--- src/rtl/pc_pkg.sv ---
// Shared program-counter constants and the PC load-value select encoding.
package pc_pkg;

  localparam int          ADDR_W       = 10;
  localparam logic [9:0]  PC_RESET_VAL = 10'h001;
  localparam logic [9:0]  PC_WRAP_VAL  = 10'h001;
  localparam logic [9:0]  INTR_VEC     = 10'h3FF;

  typedef enum logic [1:0] {
    PC_SEL_IMM   = 2'b00,
    PC_SEL_STACK = 2'b01,
    PC_SEL_INTR  = 2'b10
  } pc_sel_t;

endpackage

--- src/rtl/pc_return_stack_if.sv ---
// Control-unit / PC side signals of the return-address stack.
interface pc_return_stack_if #(
  parameter int ADDR_W = 10,
  parameter int DEPTH  = 8
);
  localparam int CNT_W = $clog2(DEPTH) + 1;

  logic [ADDR_W-1:0] PC_COUNT;
  logic [ADDR_W-1:0] IMM_ADDR;
  logic [1:0]        PC_MUX_SEL;
  logic              PUSH;
  logic              POP;
  logic [ADDR_W-1:0] PC_DIN;
  logic              EMPTY;
  logic              FULL;
  logic [CNT_W-1:0]  COUNT;
  logic              OVF;
  logic              UNF;

  modport master (
    output PC_COUNT, IMM_ADDR, PC_MUX_SEL, PUSH, POP,
    input  PC_DIN, EMPTY, FULL, COUNT, OVF, UNF
  );

  modport slave (
    input  PC_COUNT, IMM_ADDR, PC_MUX_SEL, PUSH, POP,
    output PC_DIN, EMPTY, FULL, COUNT, OVF, UNF
  );
endinterface

--- src/rtl/pc_return_stack_lifo.sv ---
// Return-address LIFO: storage, occupancy count and sticky overflow/underflow flags.
// With RAS_WRAP_EN defined, a push while full overwrites the oldest entry (circular storage).
module ras_lifo #(
  parameter int ADDR_W = 10,
  parameter int DEPTH  = 8,
  localparam int PTR_W = $clog2(DEPTH),
  localparam int CNT_W = PTR_W + 1
) (
  input  logic              CLK,
  input  logic              RST,
  input  logic              push,
  input  logic              pop,
  input  logic [ADDR_W-1:0] push_data,
  output logic [ADDR_W-1:0] top,
  output logic [CNT_W-1:0]  count,
  output logic              empty,
  output logic              full,
  output logic              ovf,
  output logic              unf
);

  logic [ADDR_W-1:0] mem_q [DEPTH];
  logic [ADDR_W-1:0] mem_d [DEPTH];
  logic [CNT_W-1:0]  count_q, count_d;
  logic              ovf_q, ovf_d;
  logic              unf_q, unf_d;
  logic [PTR_W-1:0]  head_q;
  logic [PTR_W-1:0]  top_idx, cnt_idx;

`ifdef RAS_WRAP_EN
  logic [PTR_W-1:0]  head_d;
`else
  assign head_q = '0;
`endif

  // Logical slot i lives at physical (head + i); head only moves in wrap mode.
  assign top_idx = head_q + PTR_W'(count_q - 1'b1);
  assign cnt_idx = head_q + PTR_W'(count_q);

  assign empty = (count_q == '0);
  assign full  = (count_q == CNT_W'(DEPTH));
  assign top   = empty ? '0 : mem_q[top_idx];
  assign count = count_q;
  assign ovf   = ovf_q;
  assign unf   = unf_q;

  always_comb begin
    mem_d   = mem_q;
    count_d = count_q;
    ovf_d   = ovf_q;
    unf_d   = unf_q;
`ifdef RAS_WRAP_EN
    head_d  = head_q;
`endif
    if (push && pop) begin
      if (empty) begin
        mem_d[cnt_idx] = push_data;
        count_d        = count_q + 1'b1;
        unf_d          = 1'b1;
      end else begin
        mem_d[top_idx] = push_data;
      end
    end else if (push) begin
      if (!full) begin
        mem_d[cnt_idx] = push_data;
        count_d        = count_q + 1'b1;
      end else begin
        ovf_d = 1'b1;
`ifdef RAS_WRAP_EN
        mem_d[head_q] = push_data;
        head_d        = head_q + 1'b1;
`endif
      end
    end else if (pop) begin
      if (!empty) count_d = count_q - 1'b1;
      else        unf_d   = 1'b1;
    end
  end

  always_ff @(posedge CLK) begin
    if (RST) begin
      for (int i = 0; i < DEPTH; i++) mem_q[i] <= '0;
      count_q <= '0;
      ovf_q   <= 1'b0;
      unf_q   <= 1'b0;
`ifdef RAS_WRAP_EN
      head_q  <= '0;
`endif
    end else begin
      mem_q   <= mem_d;
      count_q <= count_d;
      ovf_q   <= ovf_d;
      unf_q   <= unf_d;
`ifdef RAS_WRAP_EN
      head_q  <= head_d;
`endif
    end
  end

endmodule

--- src/rtl/pc_return_stack.sv ---
// PC load-value generator: return-address adder, LIFO of return addresses and PC_DIN mux.
// Optional RAS_WRAP_EN makes push-while-full overwrite the oldest entry.
module pc_return_stack #(
  parameter int                     ADDR_W   = pc_pkg::ADDR_W,
  parameter int                     DEPTH    = 8,
  parameter logic [ADDR_W-1:0]      INTR_VEC = ADDR_W'(pc_pkg::INTR_VEC)
) (
  input  logic               CLK,
  input  logic               RST,
  pc_return_stack_if.slave   bus
);
  import pc_pkg::*;

  localparam int CNT_W = $clog2(DEPTH) + 1;

  logic [ADDR_W-1:0] ret_addr;
  logic [ADDR_W-1:0] stack_top;
  logic [ADDR_W-1:0] pc_din;
  logic [CNT_W-1:0]  count;

  // Matches the PC's own wrap: incrementing past the last address lands on 1, not 0.
  assign ret_addr = (bus.PC_COUNT == '1) ? ADDR_W'(PC_WRAP_VAL) : bus.PC_COUNT + 1'b1;

  ras_lifo #(
    .ADDR_W (ADDR_W),
    .DEPTH  (DEPTH)
  ) u_lifo (
    .CLK       (CLK),
    .RST       (RST),
    .push      (bus.PUSH),
    .pop       (bus.POP),
    .push_data (ret_addr),
    .top       (stack_top),
    .count     (count),
    .empty     (bus.EMPTY),
    .full      (bus.FULL),
    .ovf       (bus.OVF),
    .unf       (bus.UNF)
  );

  assign bus.COUNT = count;

  always_comb begin
    pc_din = bus.IMM_ADDR;
    case (pc_sel_t'(bus.PC_MUX_SEL))
      PC_SEL_STACK: pc_din = stack_top;
      PC_SEL_INTR:  pc_din = INTR_VEC;
      default:      pc_din = bus.IMM_ADDR;
    endcase
  end

  assign bus.PC_DIN = pc_din;

endmodule

--- src/flat_wrapper.sv ---
// flat-port wrapper written by rule: the top's interface ports become plain ports
module pc_return_stack_flat import pc_pkg::*;
#(
  parameter int                     ADDR_W   = pc_pkg::ADDR_W,
  parameter int                     DEPTH    = 8,
  parameter logic [ADDR_W-1:0]      INTR_VEC = ADDR_W'(pc_pkg::INTR_VEC)
)
  (CLK, RST, bus_PC_COUNT, bus_IMM_ADDR, bus_PC_MUX_SEL, bus_PUSH, bus_POP, bus_PC_DIN, bus_EMPTY, bus_FULL, bus_COUNT, bus_OVF, bus_UNF);
  pc_return_stack_if #(.ADDR_W(ADDR_W), .DEPTH(DEPTH)) bus_i ();
  input  logic CLK;
  input  logic RST;
  input wire logic [$bits(bus_i.PC_COUNT)-1:0] bus_PC_COUNT;
  input wire logic [$bits(bus_i.IMM_ADDR)-1:0] bus_IMM_ADDR;
  input wire logic [$bits(bus_i.PC_MUX_SEL)-1:0] bus_PC_MUX_SEL;
  input wire logic [$bits(bus_i.PUSH)-1:0] bus_PUSH;
  input wire logic [$bits(bus_i.POP)-1:0] bus_POP;
  output wire logic [$bits(bus_i.PC_DIN)-1:0] bus_PC_DIN;
  output wire logic [$bits(bus_i.EMPTY)-1:0] bus_EMPTY;
  output wire logic [$bits(bus_i.FULL)-1:0] bus_FULL;
  output wire logic [$bits(bus_i.COUNT)-1:0] bus_COUNT;
  output wire logic [$bits(bus_i.OVF)-1:0] bus_OVF;
  output wire logic [$bits(bus_i.UNF)-1:0] bus_UNF;
  assign bus_i.PC_COUNT = bus_PC_COUNT;
  assign bus_i.IMM_ADDR = bus_IMM_ADDR;
  assign bus_i.PC_MUX_SEL = bus_PC_MUX_SEL;
  assign bus_i.PUSH = bus_PUSH;
  assign bus_i.POP = bus_POP;
  assign bus_PC_DIN = bus_i.PC_DIN;
  assign bus_EMPTY = bus_i.EMPTY;
  assign bus_FULL = bus_i.FULL;
  assign bus_COUNT = bus_i.COUNT;
  assign bus_OVF = bus_i.OVF;
  assign bus_UNF = bus_i.UNF;
  pc_return_stack #(.ADDR_W(ADDR_W), .DEPTH(DEPTH), .INTR_VEC(INTR_VEC)) u_core (.CLK(CLK), .RST(RST), .bus(bus_i));
endmodule
--- config.mk ---
export PLATFORM = ihp-sg13g2
export DESIGN_NAME = pc_return_stack_flat
export DESIGN_NICKNAME = d
export VERILOG_FILES = /design/src/rtl/pc_pkg.sv /design/src/rtl/pc_return_stack_if.sv /design/src/rtl/pc_return_stack_lifo.sv /design/src/rtl/pc_return_stack.sv /design/src/flat_wrapper.sv
export SDC_FILE = /design/constraint.sdc
export NUM_CORES = 1
export LEC_CHECK = 0
export BUFFER_PORTS_ARGS = -buffer_cell sg13g2_buf_1
export CAP_MARGIN = 20
export CORE_MARGIN = 35
export CORE_UTILIZATION = 55
export CTS_CLUSTER_SIZE = 5
export DETAILED_ROUTE_END_ITERATION = 12
export HOLD_SLACK_MARGIN = 0.12
export PLACE_DENSITY = 0.78
export SLEW_MARGIN = 20
export SYNTH_ARGS = -nofsm -noshare
export SYNTH_HDL_FRONTEND = slang
export SYNTH_SLANG_ARGS = --single-unit
--- constraint.sdc ---
create_clock -name CLK -period 1.22 [get_ports CLK]
set_input_delay 0 -clock CLK [delete_from_list [all_inputs] [get_ports CLK]]
set_output_delay 0 -clock CLK [all_outputs]
set_load 0.02 [all_outputs]
==> metrics.md <==
| Metric | Value |
|---|---|
| Outcome | finished, violations left |
| Failing checks | fanout limit, setup timing |
| Max transition margin | 87.0% |
| Via count | 6,623 |
| N_diodes | 0 |
| Starting density of the core | 57.1% |
| WL Metal2 | 13.7 mm |
| GR Overflow Total | 0 |
| Yosys top cell by area | dfrbpq_1 |
| I/O Pins | 44 |
| DR iter-0 viols | 761 |
| Cts bufs inserted | 17 |
| Clk pin slew, worst setup/hold paths | 0.04 ns |
| Post-synthesis mux area share | 7.02% |
| Seq/Total Area, Yosys | 40.8% |
| Clock skew | 0.00481 ns |
| Slew Limit Fails | 0 |
| Share of cells above drive strength 1 | 20.6% |
| DRC | 0 |
| Period utilisation layout | 129% |
| Die height | 207 um |
| RSZ-0062 raised after global routing | yes |
| Post-synthesis area per instance | 14.7 um^2 |
| All-Layer GR Usage | 8.15% |
| Metal3 WL | 11.6 mm |
| Largest cells by area after synthesis | dfrbpq_1 41%, nor2_1 8.0%, a21oi_1 5.4%, o21ai_1 5.0%, nor3_1 4.3% |
| CTS tree | done |
| Setup Slack @ Placement | -0.102 ns |
| Row count | 35 |
| Req. time, crit path | 1.22 ns |
| Final setup TNS | -8.28 ns |
| Leakage | 385 nW |
| Vias per cell | 6.63 |
| Fmax | 637 MHz |
| Placer Congestion | 0.515 |
| Xor/xnor share of the synthesized area | 1.97% |
| Worst Max-Slew Pin Slew | 0.325 ns |
| Detail Route Metal4 WL | 3.59 mm |
| Setup WS post-layout | -0.350 ns |
| Tap Cells | 0 |
| Simple logic cell fraction of the synthesized area | 26.2% |
| Vias in the first global route | 5,933 |
| Mapped Cells | 703 |
| CTS Sinks | 86 |
| Detailed Place HPWL | 19.4 mm |
| Drt pass-1 iters | 5 |
| Crit path arrival time | 1.57 ns |
| Synth warn | 1 |
| VDD IR max | 0.00670 V |
| WL/cell | 29.0 um |
| Hold_ws | 0.150 ns |
| Post-synth top cells | 114 x nor2_1, 86 x dfrbpq_1, 62 x a21oi_1 |
| First-pass GRT wire length | 40.4 mm |
| Share of the synthesized area in the top cell type | 40.8% |
| Top-count cell post-synth | nor2_1 |
| Max-fanout violation count | 1 |
| WL final | 29.0 mm |
| Kind of critical path | reg -> out |
| Ys flop type | dfrbpq_1 |
| Endpoint type of the worst setup path | output pin |
| HP Class | in -> reg |
| CP Launch Type | flop |
| FF+latch count, synth | 86 |
| Pwr/cell area | 547 mW/mm^2 |
| Pin count of the biggest net entering global routing | 17 |
| Max clock buf depth | 2 |
| Final Setup Violations | 70 |
| Final hold viol count | 0 |
| Final Critical Period | 1.57 ns |
| Root Buffer | buf_4 |
| Core ar. | 0.0181 mm^2 |
| Worst-Skew Late Latency | 0.34 ns |
| H-tree levels | 4 |
| Post-route ant nets | 0 |
| Final #Nets | 1,012 |
| Antenna violations before repair | 0 |
| Synthesized cell area | 0.0103 mm^2 |
| Yosys cell types | 40 |
| Largest family of logic cells by synthesized area | simple AND/OR/NAND/NOR gates |
| Port buffer count | 43 |
| Fraction of the mapped netlist area in compound gates | 16.7% |
| Area grow syn2layout | 33.1% |
| DIE AREA | 0.0429 mm^2 |
| Width of the die | 207 um |
| Max-cap violations | 0 |
| Critical-path maximum fanout | 8 |
[logic make-up (layout without fill, tap and decap cells)]
family          count (synthesis)  count (layout)
flops                          86              86
xor+xnor                       14              14
compound gates                172             172
other cells                     1              86
simple gates                  318             318
mux                            29              29
buf+inv                        83             294
[state kept, by name (all words and copies together) (netlist names)]
signal,cells
u_core.u_lifo.mem_q,80
u_core.u_lifo.count,4
u_core.u_lifo.unf,1
u_core.u_lifo.ovf,1
[placed cells by master (no fill, tap or decap), types with 4 or more instances in the layout]
| master | instances |
|---|---|
| buf_1 | 140 |
| nor2_1 | 89 |
| tiehi | 86 |
| dfrbpq_1 | 83 |
| o21ai_1 | 57 |
| buf_2 | 48 |
| buf_8 | 46 |
| a21oi_1 | 45 |
| nor2b_1 | 41 |
| nor3_1 | 35 |
| a22oi_1 | 31 |
| inv_1 | 29 |
| nand2_1 | 28 |
| nor2_2 | 28 |
| nand2b_1 | 21 |
| mux2_1 | 19 |
| a21oi_2 | 18 |
| a221oi_1 | 17 |
| nor3_2 | 16 |
| buf_4 | 15 |
| nand2_2 | 13 |
| nand3_1 | 13 |
| mux4_1 | 10 |
| xnor2_1 | 9 |
| dlygate4sd3_1 | 9 |
| and2_1 | 7 |
| nand3b_1 | 5 |
| xor2_1 | 5 |
| inv_2 | 4 |
[path summary, 6_finish.rpt]
check / startpoint / to / slack, ns / cells past startpoint
setup reg to reg: u_core.u_lifo.count[1] / u_core.u_lifo.mem_q[66] / -0.20 / 10
hold reg to reg: u_core.u_lifo.ovf / u_core.u_lifo.ovf / 0.28 / 2
setup / recovery: u_core.u_lifo.count[1] / bus_PC_DIN[2] / -0.35 / 9
hold / removal: bus_PC_COUNT[0] / u_core.u_lifo.mem_q[30] / 0.15 / 6
[timing repair]
item | CTS | global route
setup buffers | 26 | 30
endpoints found under the hold margin | 36 | 0
endpoints found under the setup margin | 70 | 89
pin swaps | 34 | 43
hold buffers | 9 | 0
gates resized for setup | 58 | 86
[power breakdown]
group / internal, mW / switching, mW / total (mW)
Combinational: 0.731 / 0.851 / 1.58
Clock: 1.06 / 0.806 / 1.87
Sequential: 3.99 / 0.0841 / 4.08
[area by class of cell]
type | instances | area, um^2
clock buffer | 22 | 428
timing repair buffer | 238 | 2560
clock inverter | 10 | 54.4
inverter | 24 | 143
tie | 86 | 624
multi-input combinational | 533 | 5720
fill | 715 | 4340
sequential | 86 | 4220
[stage by stage]
step / cells / power (mW) / utilization (%) / instance area [um^2]
5_1_grt: 999 / 7.76 / 76.0 / 13800
4_1_cts: 972 / 7.28 / 72.4 / 13100
6_report: 999 / 7.53 / 76.0 / 13800
2_1_floorplan: 788 / 4.91 / - / 11000
3_5_place_dp: 905 / 5.33 / 66.3 / 12000
3_3_place_gp: 905 / 5.28 / 66.3 / 12000
[critical path, stage by stage (launching register included)]
cell and delay (ns):
dfrbpq_2 0.21, buf_2 0.10, buf_8 0.08, buf_8 0.10, mux4_1 0.30, nor2_2 0.08, a21oi_2 0.04, a22oi_1 0.12
a22oi_1 0.08, buf_2 0.12
[layer usage]
layer,share of wire (%),GRT usage (%),vias up
Metal1,-,-,3018
Metal2,47,20.8,3019
Metal3,40,12.1,567
Metal4,12,0.685,19
Metal5,0.30,0,-
No activity file was read; power rests on OpenSTA's default activity.
